`config.mk`:
```
export PLATFORM = asap7
export DESIGN_NAME = xt_stream_fetcher
export DESIGN_NICKNAME = d
export VERILOG_FILES = /design/src/rtl/xt_fetch_pkg.sv /design/src/rtl/xt_fetch_fifo.sv /design/src/rtl/xt_stream_fetcher.sv
export SDC_FILE = /design/constraint.sdc
export NUM_CORES = 1
export LEC_CHECK = 0
export ABC_AREA = 1
export BUFFER_PORTS_ARGS = -buffer_cell BUFx2_ASAP7_75t_R
export CORE_MARGIN = 2
export CORE_UTILIZATION = 46
export CORNER = BC
export DETAILED_ROUTE_END_ITERATION = 6
export PLACE_DENSITY = 0.65
export SYNTH_ARGS = -nofsm -noshare
export SYNTH_HDL_FRONTEND = slang
export SYNTH_SLANG_ARGS = --single-unit
```
`constraint.sdc`:
```
# times in ps, capacitances in fF
create_clock -name clk -period 276 [get_ports clk]
set_input_delay 13.8 -clock clk [delete_from_list [all_inputs] [get_ports clk]]
set_output_delay 13.8 -clock clk [all_outputs]
set_load 2 [all_outputs]
```
`src/rtl/xt_fetch_pkg.sv`:
```
// rtl/xt_fetch_pkg.sv - shared types and constants for the x_t stream fetcher
package xt_fetch_pkg;

    localparam int XT_ROM_LAT   = 2;
    localparam int XT_DATA_W    = 16;
    localparam int XT_TILE_SIZE = 4;

    typedef enum logic [1:0] {
        IDLE,
        RUN,
        DRAIN
    } xt_fetch_state_e;

    typedef logic signed [XT_TILE_SIZE-1:0][XT_DATA_W-1:0] xt_tile_t;

endpackage

```
`src/rtl/xt_fetch_fifo.sv`:
```
// rtl/xt_fetch_fifo.sv - tile FIFO with a registered head slot in front of DEPTH storage entries
module xt_fetch_fifo #(
    parameter int W     = 65,
    parameter int DEPTH = 4,
    localparam int PW   = $clog2(DEPTH)
) (
    input  logic         clk,
    input  logic         rst_n,
    input  logic         push,
    input  logic [W-1:0] push_data,
    input  logic         pop_ready,
    output logic         valid,
    output logic [W-1:0] data,
    output logic [PW:0]  occ
);

    localparam logic [PW:0] FULL_OCC = (PW+1)'(DEPTH);

    logic [W-1:0]  mem [DEPTH];
    logic [PW-1:0] wr_ptr;
    logic [PW-1:0] rd_ptr;
    logic          slot_free;
    logic          mem_wr;
    logic          mem_rd;

    // The head slot is refilled from storage first; an empty queue lets a capture bypass into it.
    assign slot_free = !valid || pop_ready;
    assign mem_rd    = slot_free && (occ != '0);
    assign mem_wr    = push && !(slot_free && (occ == '0));

    always_ff @(posedge clk or negedge rst_n) begin
        if (!rst_n) begin
            wr_ptr <= '0;
            rd_ptr <= '0;
            occ    <= '0;
            valid  <= 1'b0;
            data   <= '0;
        end else begin
            if (slot_free) begin
                if (mem_rd) begin
                    data   <= mem[rd_ptr];
                    rd_ptr <= rd_ptr + 1'b1;
                    valid  <= 1'b1;
                end else if (push) begin
                    data  <= push_data;
                    valid <= 1'b1;
                end else begin
                    valid <= 1'b0;
                end
            end
            if (mem_wr) begin
                mem[wr_ptr] <= push_data;
                wr_ptr      <= wr_ptr + 1'b1;
            end
            case ({mem_wr, mem_rd})
                2'b10:   occ <= occ + 1'b1;
                2'b01:   occ <= occ - 1'b1;
                default: occ <= occ;
            endcase
        end
    end

    always_ff @(posedge clk) begin
        if (rst_n) begin
            assert (!(mem_wr && !mem_rd && occ == FULL_OCC));
        end
    end

endmodule

```
`src/rtl/xt_stream_fetcher.sv`:
```
// rtl/xt_stream_fetcher.sv - ROM tile sequencer with elastic output stream; XT_FETCH_STATS_EN adds stall_cycles
module xt_stream_fetcher
    import xt_fetch_pkg::*;
#(
    parameter int ADDR_W     = 6,
    parameter int DATA_W     = XT_DATA_W,
    parameter int TILE_SIZE  = XT_TILE_SIZE,
    parameter int FIFO_DEPTH = 4
) (
    input  logic                     clk,
    input  logic                     rst_n,
    input  logic                     start,
    input  logic [ADDR_W-1:0]        base_addr,
    input  logic [ADDR_W:0]          num_tiles,
    output logic                     busy,
    output logic                     done,
    output logic                     rom_en,
    output logic [ADDR_W-1:0]        rom_addr,
    input  logic signed [DATA_W-1:0] rom_dout [TILE_SIZE],
    output logic                     out_valid,
    input  logic                     out_ready,
    output logic signed [DATA_W-1:0] out_vec [TILE_SIZE],
    output logic                     out_last
`ifdef XT_FETCH_STATS_EN
    ,
    output logic [31:0]              stall_cycles
`endif
);

    localparam int PW = $clog2(FIFO_DEPTH);
    localparam int EW = TILE_SIZE * DATA_W + 1;
    localparam logic [ADDR_W:0] ONE_TILE = (ADDR_W+1)'(1);

    xt_fetch_state_e   state;
    logic [ADDR_W:0]   remaining;
    logic [XT_ROM_LAT:0] tag_v;
    logic [XT_ROM_LAT:0] tag_last;
    logic [PW:0]       occ;
    logic [PW+1:0]     credit;
    logic              can_issue;
    logic [EW-1:0]     cap_entry;
    logic [EW-1:0]     head_entry;

    // Every tile between address issue and capture holds a FIFO slot in reserve.
    always_comb begin
        credit = {1'b0, occ};
        for (int i = 0; i <= XT_ROM_LAT; i++) begin
            credit = credit + (PW+2)'(tag_v[i]);
        end
    end
    assign can_issue = credit < (PW+2)'(FIFO_DEPTH);

    always_ff @(posedge clk or negedge rst_n) begin
        if (!rst_n) begin
            state     <= IDLE;
            busy      <= 1'b0;
            rom_en    <= 1'b0;
            done      <= 1'b0;
            rom_addr  <= '0;
            remaining <= '0;
            tag_v     <= '0;
            tag_last  <= '0;
        end else begin
            done                    <= 1'b0;
            tag_v[0]                <= 1'b0;
            tag_last[0]             <= 1'b0;
            tag_v[XT_ROM_LAT:1]     <= tag_v[XT_ROM_LAT-1:0];
            tag_last[XT_ROM_LAT:1]  <= tag_last[XT_ROM_LAT-1:0];
            case (state)
                IDLE: begin
                    if (start) begin
                        if (num_tiles == '0) begin
                            done <= 1'b1;
                        end else begin
                            rom_addr    <= base_addr;
                            tag_v[0]    <= 1'b1;
                            tag_last[0] <= (num_tiles == ONE_TILE);
                            remaining   <= num_tiles - 1'b1;
                            busy        <= 1'b1;
                            rom_en      <= 1'b1;
                            state       <= (num_tiles == ONE_TILE) ? DRAIN : RUN;
                        end
                    end
                end
                RUN: begin
                    if (can_issue) begin
                        rom_addr    <= rom_addr + 1'b1;
                        tag_v[0]    <= 1'b1;
                        tag_last[0] <= (remaining == ONE_TILE);
                        remaining   <= remaining - 1'b1;
                        if (remaining == ONE_TILE) begin
                            state <= DRAIN;
                        end
                    end
                end
                DRAIN: begin
                    if (out_valid && out_ready && out_last) begin
                        state  <= IDLE;
                        busy   <= 1'b0;
                        rom_en <= 1'b0;
                        done   <= 1'b1;
                    end
                end
                default: state <= IDLE;
            endcase
        end
    end

    always_comb begin
        cap_entry    = '0;
        cap_entry[0] = tag_last[XT_ROM_LAT];
        for (int i = 0; i < TILE_SIZE; i++) begin
            cap_entry[1 + i*DATA_W +: DATA_W] = rom_dout[i];
        end
    end

    xt_fetch_fifo #(
        .W     (EW),
        .DEPTH (FIFO_DEPTH)
    ) u_fifo (
        .clk       (clk),
        .rst_n     (rst_n),
        .push      (tag_v[XT_ROM_LAT]),
        .push_data (cap_entry),
        .pop_ready (out_ready),
        .valid     (out_valid),
        .data      (head_entry),
        .occ       (occ)
    );

    always_comb begin
        for (int i = 0; i < TILE_SIZE; i++) begin
            out_vec[i] = head_entry[1 + i*DATA_W +: DATA_W];
        end
    end
    assign out_last = out_valid & head_entry[0];

`ifdef XT_FETCH_STATS_EN
    always_ff @(posedge clk or negedge rst_n) begin
        if (!rst_n) begin
            stall_cycles <= '0;
        end else if (state == IDLE && start) begin
            stall_cycles <= '0;
        end else if (busy && out_valid && !out_ready) begin
            stall_cycles <= stall_cycles + 32'd1;
        end
    end
`endif

endmodule

```
Word level (Yosys, flattened, before mapping)
Memory sizes are Yosys's and may differ from the RTL's.
Cells that the tools add are included.
Widths: inputs -> output; s select.

word-level totals
  flip-flop bits (word level) = 96
  RAM bits = 260
  input bits = 81
  output and inout port bits = 75
  logic and storage cells = 96
  memories = 1

memory list
  name        words  width  read ports  clocked after memory_dff  write ports  RTL line             source
  u_fifo.mem  4      65     1           0                         1            xt_fetch_fifo.sv:19  logic [W-1:0] mem [DEPTH];

operators by class
  add/subtract/negate cells = 10
  magnitude comparators = 1
  equality and inequality tests = 11
  multiplexer cells = 38
  bitwise operators = 1
  reductions and logical operators = 22

operator list
  cell                 count
  $mux 65              2
  $mux 7               3
  $mux 6               3
  $mux 1               16
  $eq 7x1->1 const B   2
  $pmux 7 s2           1
  $sub 7x1->7 const B  2
  $mux 2               6
  $pmux 6 s2           1
  $ne 2x2->1 const B   5
  $add 4x1->4          2
  $pmux 1 s2           4
  $reduce_and 4->1     2
  $reduce_bool 2->1    4
  $logic_not 7->1      1
  $add 6x1->6 const B  1
  $logic_and 1x1->1    6
  $pmux 2 s3           1
  $pmux 3 s2           1
  $reduce_and 5->1     1
  $add 2x1->2 const B  2
  $add 3x1->4          1
  $eq 2x1->1 const B   2
  $eq 2x2->1 const B   2
  10 further kinds     12

Longest topological paths before layout
Gate-level depths: netlist of run 1.

  depth in word-level cells = 8
  depth in mapped cells = 11
  gate-level depth less buffers = 9

By module
Synthesis of run 1 repeated with hierarchy kept, for this count alone.

second synthesis, totals
  cell total of the unflattened synthesis = 2534
  area, all modules = 328.167 µm²

by module, submodules not included
  module             instances  cells an instance  area each (µm²)  seq. area each (µm²)
  xt_fetch_fifo      1          2335               303.570          103.489
  xt_stream_fetcher  1          199                24.596           8.719

Least setup slack after synthesis of run 1
Ideal clock, no wire load.

  path kind = reg2reg
  start point = register u_fifo.occ[0]
  end point = register remaining[1]
  library setup time = 15.5 ps
  arrival = 219.6 ps
  slack = 41.0 ps
  stages on the path, launching flop included = 11
  buffers on the path = 2
  period minus slack after synthesis = 235.0 ps
  cell sequence = DFFASRHQNx1 BUFx3 INVx1 FAx1 NOR2x1 NAND2x1 NAND2x1 OAI21x1 BUFx3 OAI21x1 OAI21x1

between the ends
  longest elaborated chain between the ends = 6

ends and longest elaborated chain
  item                               RTL line                 source
  start, declared                    xt_fetch_fifo.sv:14      output logic [PW:0] occ
  start signal, assigned             xt_fetch_fifo.sv:56      2'b10: occ <= occ + 1'b1;
  start signal, assigned             xt_fetch_fifo.sv:57      2'b01: occ <= occ - 1'b1;
  $add 3x1->4                        xt_stream_fetcher.sv:48  credit = credit + (PW+2)'(tag_v[i]);
  $add 4x1->4 (2 in series)          xt_stream_fetcher.sv:48
  $lt 4x3->1                         xt_stream_fetcher.sv:51  assign can_issue = credit < (PW+2)'(FIFO_DEPTH);
  $ne 2x2->1 (no source line)        -
  $reduce_and 4->1 (no source line)  -
  end signal, assigned               xt_stream_fetcher.sv:78  remaining <= num_tiles - 1'b1;
  end signal, assigned               xt_stream_fetcher.sv:90  remaining <= remaining - 1'b1;
  end, declared                      xt_stream_fetcher.sv:35  logic [ADDR_W:0] remaining;

Every way passes these cells.
A chain may end at the register's enable or synchronous reset.

Worst setup path after layout of run 1
  start point = register u_fifo.valid
  end point = memory u_fifo.mem[2][32]

between the ends
  longest elaborated chain between the ends = 8

ends and longest elaborated chain
  item                                     RTL line             source
  start, declared                          xt_fetch_fifo.sv:12  output logic valid,
  start signal, assigned                   xt_fetch_fifo.sv:36  valid <= 1'b0;
  start signal, assigned                   xt_fetch_fifo.sv:43  valid <= 1'b1;
  start signal, assigned                   xt_fetch_fifo.sv:46  valid <= 1'b1;
  $logic_not 1->1                          xt_fetch_fifo.sv:27  assign slot_free = !valid || pop_ready;
  $logic_or 1x1->1                         xt_fetch_fifo.sv:27
  $logic_and 1x1->1                        xt_fetch_fifo.sv:29  assign mem_wr = push && !(slot_free && (occ == '0));
  $logic_not 1->1                          xt_fetch_fifo.sv:29
  $logic_and 1x1->1                        xt_fetch_fifo.sv:29
  $mux 1                                   xt_fetch_fifo.sv:51  if (mem_wr) begin
  $logic_and 1x1->1 (implied by the code)  xt_fetch_fifo.sv:52  mem[wr_ptr] <= push_data;
  $mux 1 (implied by the code)             xt_fetch_fifo.sv:52
  end, declared                            xt_fetch_fifo.sv:19

Every way passes these cells.

==> flow_summary.toml, run 1 <==
[outcome]
status = "finished with violations"
violated_checks = "max-slew violations, negative setup slack"

[critical_path]
worstPathBufferInverterCount = 1
crit_path_top_delay_cell = "NAND3x1_ASAP7_75t_R"
worstPathRequired_ps = 340
path_cells = "NOR2x1 > OAI21x1 > NOR2x2 > BUFx24 > NAND3x1 > NAND2x1"
timing.critical_path.slowest_cell_delay_ps = 55
worstPathArrival_ps = 434
worst-setup-path-type = "reg2reg"
crit_path_start_kind = "register"
path_max_fanout = 73
endpoint_kind = "register"
critical-path-top-delay-family = "simple AND/OR/NAND/NOR gates"

[clock_tree]
clock_latency_on_the_worst_skew_pair_ps = 71
tritoncts = "done"
cts_h_tree_depth = 1
clk_pin_slew_worst_paths_ps = 19
clk_root_buffer_cell = "BUFx8_ASAP7_75t_R"
cts_max_path_buffers = 3
numCtsBuffers = 21
tritoncts_num_sinks = 356

[route]
routed_wire_length_per_instance_um = 2.076
drt_iter0_markers = 308
dr_wl_m3_um = 3303
routed_wirelength_um = 6561
m2Wirelength_um = 2673
via_count = 20857
dr_wl_m4_um = 450
drt_pre_antenna_iters = 4
drc = 0
via_to_cell_ratio = 6.598
postRouteAntennaNets = 0

[placement]
gp_congestion = 0.5396
dpl.hpwl_um = 4089
post-place-ws_ps = 30.86
placement.io_buffers = 155

[die]
start_util = 0.4684
die_w_um = 30.29
fp.dieH_um = 30.29
pin_count = 156
floorplan.core_area_um2 = 678.8
die-area_um2 = 917.6
floorplan_row_count = 96

[power_and_ir_drop]
post-layout-total-power_mw = 13.24
p_leak_nw = 211.2
vdd.ir_drop.worst_uv = 13710
power.density_cell_area_nw_per_um2 = 36540

[yosys]
synth_area_leaders = "DFFHQNx1_ASAP7_75t_R 24%, NAND2x1_ASAP7_75t_R 15%, NAND3x1_ASAP7_75t_R 13%"
cell_with_the_most_instances_after_synthesis = "NAND2x1_ASAP7_75t_R"
synth.cell_area_um2 = 318.0
yosysWarningCount = 1
avgSynthCellArea_um2 = 0.1280
cell_taking_the_most_area_after_synthesis = "DFFHQNx1_ASAP7_75t_R"
synthCells = 2484
async_reset_ff_frac = 0.2697
synth_top_area_frac = 0.2384
synthFlopType = "DFFHQNx1_ASAP7_75t_R"
synth_top_cells_by_count = "544 x NAND2x1_ASAP7_75t_R, 369 x INVx1_ASAP7_75t_R, 261 x NAND3x1_ASAP7_75t_R"
synth.lib_cells_used.distinct = 32
total_of_flip_flops_plus_latches_after_synthesis = 356
yosysSeqAreaShare = 0.3529

[flow_run]
max_cap_viol_count = 0

[layout]
layout.core_utilization = 0.5339
final_layout_size_suffix_gt1_frac = 0.2860
area_growth_pct = 13.98
nets_finish = 2988
num_antenna_cells = 0

[global_routing]
grt_pass1_wl_um = 10430
grtUsageTotal = 0.08508
first_global_vias = 20054
grt-ovfl-total = 0
maximum_number_of_pins_on_one_net_before_global_route_repair = 74

[sta]
setup_viol_count_final = 58
final_hold_viol_count = 0
slew_headroom = -0.2383
final_period_minus_worst_setup_slack_ps = 370.3
slew_viol_final = 38
final_worst_path_period_share = 1.342
clock_skew_ps = 7.900
worst-slew-pin-transition_ps = 396.2
final.setup.worst_slack_ps = -94.29
maxClockFrequency_mhz = 2701

[hold_path]
holdCritPathClass = "in2reg"
per-layer routing:
layer / share of wire / GRT usage / vias up
M7: 0 / 0 / -
M6: 0 / 0 / 0
M5: 0.020 / 0.01108 / 0
M4: 0.069 / 0.01491 / 119
M3: 0.50 / 0.1809 / 794
M2: 0.41 / 0.2035 / 11610
M1: - / - / 8334
worst register-to-register path, stage delays in order, from the launching register on:
cell and delay [ps]:
DFFASRHQNx1_ASAP7_75t_R 52, NOR2x1_ASAP7_75t_R 26, OAI21x1_ASAP7_75t_R 27, NOR2x2_ASAP7_75t_R 32, BUFx24_ASAP7_75t_R 38, NAND3x1_ASAP7_75t_R 180, NAND2x1_ASAP7_75t_R 9
per-stage QoR:
step	cells	hold slack, ps	area [µm²]	setup TNS [ps]
final	3161	4.757	362.5	-3892
after global routing	3161	2.243	362.5	-4330
after CTS	3161	0.09671	360.8	0
after detailed placement	2750	17.98	325.4	0
after global placement	2750	17.85	325.4	0
after floorplan	2579	-3.104	322.1	0
layout make-up:
class	instances	area [µm²]
fillers	3518	316.4
multi-input cells	1467	166.5
flip-flops and latches	356	112.2
repair buffers	595	48.30
inverters	369	16.17
clock buffers	32	7.538
well taps	241	7.028
tie cells	96	4.199
clock inverters	5	0.5395
placed cells by master (no fill, tap or decap), types with 3 or more instances in the layout:
master / synthesis / final
INVx1_ASAP7_75t_R: 369 / 367
BUFx8_ASAP7_75t_R: 0 / 4
AND2x2_ASAP7_75t_R: 77 / 77
OAI22x1_ASAP7_75t_R: 66 / 66
BUFx16f_ASAP7_75t_R: 0 / 18
AOI21x1_ASAP7_75t_R: 80 / 80
NAND2x2_ASAP7_75t_R: 82 / 85
BUFx24_ASAP7_75t_R: 0 / 7
AND3x1_ASAP7_75t_R: 8 / 8
BUFx6f_ASAP7_75t_R: 13 / 26
DFFASRHQNx1_ASAP7_75t_R: 96 / 96
AOI22x1_ASAP7_75t_R: 65 / 65
AO21x1_ASAP7_75t_R: 139 / 139
NAND3x1_ASAP7_75t_R: 261 / 248
XOR2x2_ASAP7_75t_R: 11 / 11
BUFx4f_ASAP7_75t_R: 15 / 3
BUFx3_ASAP7_75t_R: 15 / 33
DFFHQNx1_ASAP7_75t_R: 260 / 260
NOR2x1_ASAP7_75t_R: 86 / 84
INVx3_ASAP7_75t_R: 0 / 3
NAND3x2_ASAP7_75t_R: 0 / 13
NOR2x2_ASAP7_75t_R: 2 / 4
NAND2x1_ASAP7_75t_R: 544 / 541
TIEHIx1_ASAP7_75t_R: 1 / 96
OA21x2_ASAP7_75t_R: 7 / 7
OAI21x1_ASAP7_75t_R: 30 / 30
BUFx2_ASAP7_75t_R: 232 / 534
sequential cells by signal, indices dropped and copies added (netlist names):
name	count
state	2
u_fifo.occ	3
u_fifo.wr_ptr	2
rom_en	1
tag_last	3
u_fifo.mem	260
remaining	7
done	1
u_fifo.rd_ptr	2
u_fifo.valid	1
rom_addr	6
tag_v	3
u_fifo.data	65
cell families after synthesis:
logic type,Yosys count,synth area share
AND/OR/NAND/NOR,1065,0.3687
adder cells (fa/ha/maj),1,0.0006419
XOR/XNOR,13,0.006557
AO/OA/AOI/OAI,388,0.1413
buffers and inverters,660,0.1298
other,1,0.0001376
flip-flops,356,0.3529
where the power goes:
part	leakage, nW	switching, mW	internal [mW]
clock network	7.72	0.724	0.761
logic	151	4.46	3.11
registers	52.4	0.563	3.62
worst paths after layout:
check | cells past startpoint | to | from | slack [ps]
max in group asynchronous | 7 | u_fifo.data[31]$_DFFE_PN0P_ | rst_n | 194
min | 6 | u_fifo.mem[2][44]$_DFFE_PP_ | rom_dout[27] | 5
min reg2reg | 1 | tag_last[1]$_DFF_PN0_ | tag_last[0]$_DFF_PN0_ | 31
max reg2reg | 6 | u_fifo.mem[2][32]$_DFFE_PP_ | u_fifo.valid$_DFFE_PN0P_ | -94
min in group asynchronous | 6 | u_fifo.data[15]$_DFFE_PN0P_ | rst_n | 6
max | 6 | u_fifo.mem[2][32]$_DFFE_PP_ | u_fifo.valid$_DFFE_PN0P_ | -94
repair_timing:
action                                  CTS  global route
gates resized for setup                   0            13
setup buffers                             0             0
endpoints found under the hold margin   409             0
hold buffers                            374             0
endpoints found under the setup margin    0            62
(Power assumes the default switching activity.)
==> inputs of run 2 (changes only) <==
Settings changed: CELL_PAD_IN_SITES_DETAIL_PLACEMENT from default to 1, CELL_PAD_IN_SITES_GLOBAL_PLACEMENT from default to 2, CORE_MARGIN 2 to default, CORE_UTILIZATION 46 to 41, PLACE_DENSITY 0.65 to default, PLACE_DENSITY_LB_ADDON from default to 0.1, SETUP_SLACK_MARGIN from default to 5.0.
==> run 2 against run 1 <==
Effect of this change:
- the flow now finishes without violations
- utilization shrank 6.0 points
- sequential power about the same
- total power increased by 0.76%
- worst setup slack improved by 110 ps
- clock power is 5% higher
- register-to-register slack better by 110 ps
- fmax grew 41%
- highest routed layer unchanged
==> flow_summary.toml, run 2 (synthesis gave the netlist of run 1 again) <==
[route]
postRouteAntennaNets = 0
via_to_cell_ratio = 6.625
routed_wire_length_per_instance_um = 2.246
via_count = 21259
drc = 0
drt_iter0_markers = 259
routed_wirelength_um = 7207
drt_pre_antenna_iters = 6

[critical_path]
worstPathRequired_ps = 339
path_max_fanout = 40
timing.critical_path.slowest_cell_delay_ps = 52
worstPathBufferInverterCount = 2
crit_path_start_kind = "register"
endpoint_kind = "register"
path_cells = "NOR2x1 > OAI21x1 > NOR2x2 > BUFx3 > BUFx6f > NAND3x1 > NAND2x1"
worst-setup-path-type = "reg2reg"
crit_path_top_delay_cell = "DFFASRHQNx1_ASAP7_75t_R"
worst_r2r_endpoint = "u_fifo.mem[1][20]$_DFFE_PP_"
timing.rr.start = "u_fifo.valid$_DFFE_PN0P_"
critical-path-top-delay-family = "simple AND/OR/NAND/NOR gates"
r2r_cells = 7
worst_case_register_to_register_setup_slack_ps = 14
worstPathArrival_ps = 326

[sta]
setup_viol_count_final = 0
worst-slew-pin-transition_ps = 181.9
slew_viol_final = 0
setup_repair_after_global_routing_missed_its_margin = "false"
slew_headroom = 0.4316
clock_skew_ps = 9.155
final_worst_path_period_share = 0.9506
setup_total_negative_slack_ps = 0
final_period_minus_worst_setup_slack_ps = 262.4
hold_slack_ps = 4.623
final_hold_viol_count = 0
maxClockFrequency_mhz = 3812

[power_and_ir_drop]
share_clk_of_total_power = 0.117
power.share.combinational = 0.569
power.density_cell_area_nw_per_um2 = 36740
vdd.ir_drop.worst_uv = 14740
part_of_the_power_in_registers = 0.314
p_leak_nw = 211.1
p_int_mw = 7.562
power_switching_share = 0.4334
post-layout-total-power_mw = 13.34
p_sw_mw = 5.783

[clock_tree]
tritoncts_num_sinks = 356
cts_h_tree_depth = 1
clk_root_buffer_cell = "BUFx8_ASAP7_75t_R"
cts_max_path_buffers = 3
tritoncts = "done"
clk_pin_slew_worst_paths_ps = 16
clock_latency_on_the_worst_skew_pair_ps = 72
numCtsBuffers = 21

[layout]
layout_commonest_cell = "BUFx2_ASAP7_75t_R"
largest_register_ffs = 260
nets_finish = 3021
layout.area.seq_um2 = 112.2
area_growth_pct = 14.23
final.fill_count = 5196
most_frequent_cells_in_the_layout = "552 x BUFx2_ASAP7_75t_R, 541 x NAND2x1_ASAP7_75t_R, 367 x INVx1_ASAP7_75t_R"
num_antenna_cells = 0
reg_top3 = "u_fifo.mem (260), u_fifo.data (65), remaining (7)"
multi_input_gate_area_in_the_final_layout_um2 = 164.8
final_layout_size_suffix_gt1_frac = 0.2895
top_register = "u_fifo.mem"

[global_routing]
grt_pass1_wl_um = 11240
maximum_number_of_pins_on_one_net_before_global_route_repair = 197
grt-ovfl-total = 0
grtUsageTotal = 0.09751
first_global_vias = 21279

[die]
die_w_um = 29.85
floorplan.core_area_um2 = 765.9
floorplan_row_count = 102
pin_count = 156
die-area_um2 = 891.0
fp.dieH_um = 29.85
start_util = 0.4152

[hold_path]
hold_path_end = "u_fifo.mem[0][43]$_DFFE_PP_"
holdCritPathClass = "in2reg"
worst_hold_startpoint = "rom_dout[26]"
hold_path_depth = 6

[outcome]
status = "completed"

[placement]
gp_congestion = 0.5251
dpl.hpwl_um = 4322
placement.io_buffers = 155

[flow_run]
max_cap_viol_count = 0
[run 2: cell types whose count changed in the layout (fill, tap and decap cells not counted), sizes merged]
cell | previous run | this run
BUF | 627 | 661
INV | 374 | 373
[run 2: worst max-delay path by stage]
stage / from / end / slack [ps] / cells past startpoint
floorplan: u_fifo.occ[0]$_DFFE_PN0P_ / remaining[1]$_DFFE_PN0P_ / 41 / 10
global placement: u_fifo.valid$_DFFE_PN0P_ / u_fifo.mem[1][57]$_DFFE_PP_ / 23 / 7
detailed placement: u_fifo.valid$_DFFE_PN0P_ / u_fifo.mem[1][44]$_DFFE_PP_ / 17 / 7
CTS: u_fifo.valid$_DFFE_PN0P_ / u_fifo.mem[1][44]$_DFFE_PP_ / 14 / 7
global route: u_fifo.valid$_DFFE_PN0P_ / u_fifo.data[28]$_DFFE_PN0P_ / 8 / 8
finish: u_fifo.valid$_DFFE_PN0P_ / u_fifo.mem[1][20]$_DFFE_PP_ / 14 / 7
[run 2: repair_timing]
action	CTS	global route
hold buffers	393	0
endpoints found under the setup margin	0	39
resized for setup	0	1
setup buffers	0	6
endpoints found under the hold margin	402	0
[run 2: final cells by class]
type                            instances  area share
Clock buffer                           33     0.02244
Clock inverter                          4   0.0008831
Inverter                              369     0.04451
Multi-Input combinational cell       1467      0.4536
Sequential cell                       356      0.3089
Tap cell                              256     0.02055
Tie cell                               96     0.01156
Timing Repair Buffer                  628      0.1375
[run 2: through the flow]
| step | setup slack, ps | util | cell area (µm²) | std cells |
|---|---|---|---|---|
| 3_3_place_gp | 22.70 | 0.4251 | 325.6 | 2773 |
| 5_1_grt | 7.949 | 0.4743 | 363.2 | 3209 |
| 4_1_cts | 13.77 | 0.4735 | 362.7 | 3203 |
| 6_report | 13.64 | 0.4743 | 363.2 | 3209 |
| 3_5_place_dp | 17.35 | 0.4251 | 325.6 | 2773 |
| 2_1_floorplan | 40.96 | - | 322.1 | 2579 |
[run 2: metal layers]
layer | wire (µm) | GRT usage | up-vias | part of all wire
M1 | - | - | 8409 | -
M2 | 3041 | 0.2267 | 12205 | 0.42
M3 | 3746 | 0.2172 | 525 | 0.52
M4 | 277 | 0.01294 | 120 | 0.038
M5 | 142 | 0.01238 | 0 | 0.020
M6 | 0 | 0 | 0 | 0
M7 | 0 | 0 | - | 0
[run 2: power groups by stage]
| stage | sequential [mW] | clock (mW) | combinational (mW) |
|---|---|---|---|
| floorplan | 4.17 | 0 | 6.32 |
| global placement | 4.25 | 0 | 6.97 |
| detailed placement | 4.27 | 0 | 7.03 |
| CTS | 4.20 | 1.58 | 7.62 |
| global route | 4.25 | 1.63 | 8.00 |
| finish | 4.19 | 1.56 | 7.59 |
[run 2: worst min-delay path, delay by kind of cell]
family | cells | cell delay [ps]
buf+inv | 4 | 54
simple gates | 2 | 21
==> inputs of run 3 (changes only) <==
Settings changed: CORE_UTILIZATION 41 to 42, CTS_BUF_LIST from default to BUFx4_ASAP7_75t_R BUFx8_ASAP7_75t_R.
==> run 3 against run 2 <==
Effect of this change:
- wire length rose by 0.31%
- sequential cell count unchanged
- non-clock buffer count fell by 71
- largest power group unchanged
- largest cell class unchanged
- final cell count down 0.84%
- critical path type unchanged
- total power is 0.57% higher
==> flow_summary.toml, run 3 (synthesis gave the netlist of run 1 again) <==
[critical_path]
r2r_cells = 7
path_cells = "NOR2x1 > OAI21x1 > NOR2x2 > BUFx6f > BUFx3 > NAND3x1 > NAND2x2"
timing.rr.start = "u_fifo.valid$_DFFE_PN0P_"
timing.critical_path.slowest_cell_delay_ps = 51
worstPathRequired_ps = 337
path_max_fanout = 23
worst_r2r_endpoint = "u_fifo.mem[1][53]$_DFFE_PP_"
worst_case_register_to_register_setup_slack_ps = 16
crit_path_start_kind = "register"
crit_path_top_delay_cell = "DFFASRHQNx1_ASAP7_75t_R"
worstPathBufferInverterCount = 2
critical-path-top-delay-family = "simple AND/OR/NAND/NOR gates"
endpoint_kind = "register"
worstPathArrival_ps = 321
worst-setup-path-type = "reg2reg"

[sta]
slew_headroom = 0.5148
final_worst_path_period_share = 0.9436
clock_skew_ps = 4.306
setup_total_negative_slack_ps = 0
maxClockFrequency_mhz = 3840
setup_repair_after_global_routing_missed_its_margin = "false"
setup_viol_count_final = 0
worst-slew-pin-transition_ps = 155.3
final_period_minus_worst_setup_slack_ps = 260.4
final_hold_viol_count = 0
slew_viol_final = 0

[layout]
largest_register_ffs = 260
area_growth_pct = 13.79
most_frequent_cells_in_the_layout = "541 x NAND2x1_ASAP7_75t_R, 480 x BUFx2_ASAP7_75t_R, 367 x INVx1_ASAP7_75t_R"
top_register = "u_fifo.mem"
reg_top3 = "u_fifo.mem (260), u_fifo.data (65), remaining (7)"
layout.cells.non_filler = 3182
final_layout_size_suffix_gt1_frac = 0.2837
num_antenna_cells = 0
layout_commonest_cell = "NAND2x1_ASAP7_75t_R"
final.fill_count = 5101
nets_finish = 2975

[power_and_ir_drop]
power.density_cell_area_nw_per_um2 = 37090
post-layout-total-power_mw = 13.42
vdd.ir_drop.worst_uv = 15660
p_leak_nw = 210.2

[route]
drc = 0
via_count = 21293
drt_iter0_markers = 268
postRouteAntennaNets = 0
drt_pre_antenna_iters = 4
routed_wirelength_um = 7229
routed_wire_length_per_instance_um = 2.272
via_to_cell_ratio = 6.692

[flow_run]
max_cap_viol_count = 0

[global_routing]
grt-ovfl-total = 0
maximum_number_of_pins_on_one_net_before_global_route_repair = 197
first_global_vias = 21392
grtUsageTotal = 0.1008
grt_pass1_wl_um = 11240

[outcome]
status = "completed"

[die]
pin_count = 156
floorplan.core_area_um2 = 749.5
die_w_um = 29.52
start_util = 0.4242
die-area_um2 = 871.1
fp.dieH_um = 29.52
floorplan_row_count = 101

[clock_tree]
tritoncts_num_sinks = 356
clock_latency_on_the_worst_skew_pair_ps = 66
cts_max_path_buffers = 3
clk_pin_slew_worst_paths_ps = 11
numCtsBuffers = 46
clk_root_buffer_cell = "BUFx8_ASAP7_75t_R"
tritoncts = "done"
post_cts_resized = 0
cts_h_tree_depth = 2

[placement]
dpl.hpwl_um = 4290
place.detailed.instances = 2767
placement.io_buffers = 155
gp_congestion = 0.5305

[hold_path]
hold_path_end = "done$_DFF_PN0_"
holdCritPathClass = "in2reg"
hold_path_depth = 6
worst_hold_startpoint = "out_ready"
-- run 3: changes by cell type in the layout (fill, tap and decap cells not counted), moves of 3 or more --
cell / previous run / this run
BUFx6f_ASAP7_75t_R: 33 / 36
BUFx2_ASAP7_75t_R: 552 / 480
BUFx12_ASAP7_75t_R: 5 / 0
BUFx8_ASAP7_75t_R: 4 / 55
BUFx4_ASAP7_75t_R: 1 / 20
BUFx16f_ASAP7_75t_R: 18 / 0
INVx2_ASAP7_75t_R: 2 / 9
BUFx3_ASAP7_75t_R: 43 / 38
-- run 3: layout make-up --
cell class,instances,area (µm²),share of cell area
tap,253,7.377,0.02039
clock buffer,75,11.66,0.03224
multi-input combinational,1467,164.8,0.4554
sequential,356,112.2,0.3101
timing repair buffer,557,44.88,0.1240
tie,96,4.199,0.01160
clock inverter,9,0.5686,0.001572
inverter,369,16.17,0.04469
-- run 3: repair_timing --
item,4_1_cts,5_1_grt
hold endpoints to repair,404,0
endpoints found under the setup margin,0,7
hold buffers,325,0
setup buffers,0,6
-- run 3: tightest hold or removal path, delay by kind of cell --
kind	cells	cell delay [ps]
compound gates	1	7
buf+inv	4	44
simple gates	1	16
-- run 3: how the worst max path moves through the flow --
stage                               from                           to  slack, ps  depth (start not counted)
2_1_floorplan  u_fifo.occ[0]$_DFFE_PN0P_     remaining[1]$_DFFE_PN0P_         41                         10
3_3_place_gp    u_fifo.valid$_DFFE_PN0P_  u_fifo.mem[1][48]$_DFFE_PP_         23                          7
3_5_place_dp    u_fifo.valid$_DFFE_PN0P_  u_fifo.mem[1][48]$_DFFE_PP_         20                          7
4_1_cts         u_fifo.valid$_DFFE_PN0P_  u_fifo.data[57]$_DFFE_PN0P_         13                          9
5_1_grt        u_fifo.occ[0]$_DFFE_PN0P_     remaining[6]$_DFFE_PN0P_          9                         11
6_report        u_fifo.valid$_DFFE_PN0P_  u_fifo.mem[1][53]$_DFFE_PP_         16                          7
-- run 3: report_power, final --
part / internal [mW] / total [mW] / switching, mW
logic: 2.94 / 7.40 / 4.45
clock network: 1.07 / 1.83 / 0.754
registers: 3.63 / 4.20 / 0.565
total: 7.65 / 13.4 / 5.77
-- run 3: per-stage QoR --
step / cell area (µm²) / hold WS, ps / util / setup WS (ps)
floorplan: 322.1 / -3.104 / - / 40.96
global route: 361.8 / 3.104 / 0.4827 / 9.126
detailed placement: 325.3 / 18.20 / 0.4340 / 20.14
global placement: 325.3 / 18.17 / 0.4340 / 23.41
CTS: 361.2 / 0.5117 / 0.4820 / 12.81
finish: 361.8 / 5.041 / 0.4827 / 15.57
-- run 3: layer usage --
metal | up-vias | wire length, µm | GRT usage
M1 | 8339 | - | -
M2 | 12159 | 2983 | 0.2328
M3 | 633 | 3730 | 0.2201
M4 | 160 | 362 | 0.01865
M5 | 2 | 152 | 0.01534
M6 | 0 | 0 | 0
M7 | - | 0 | 0
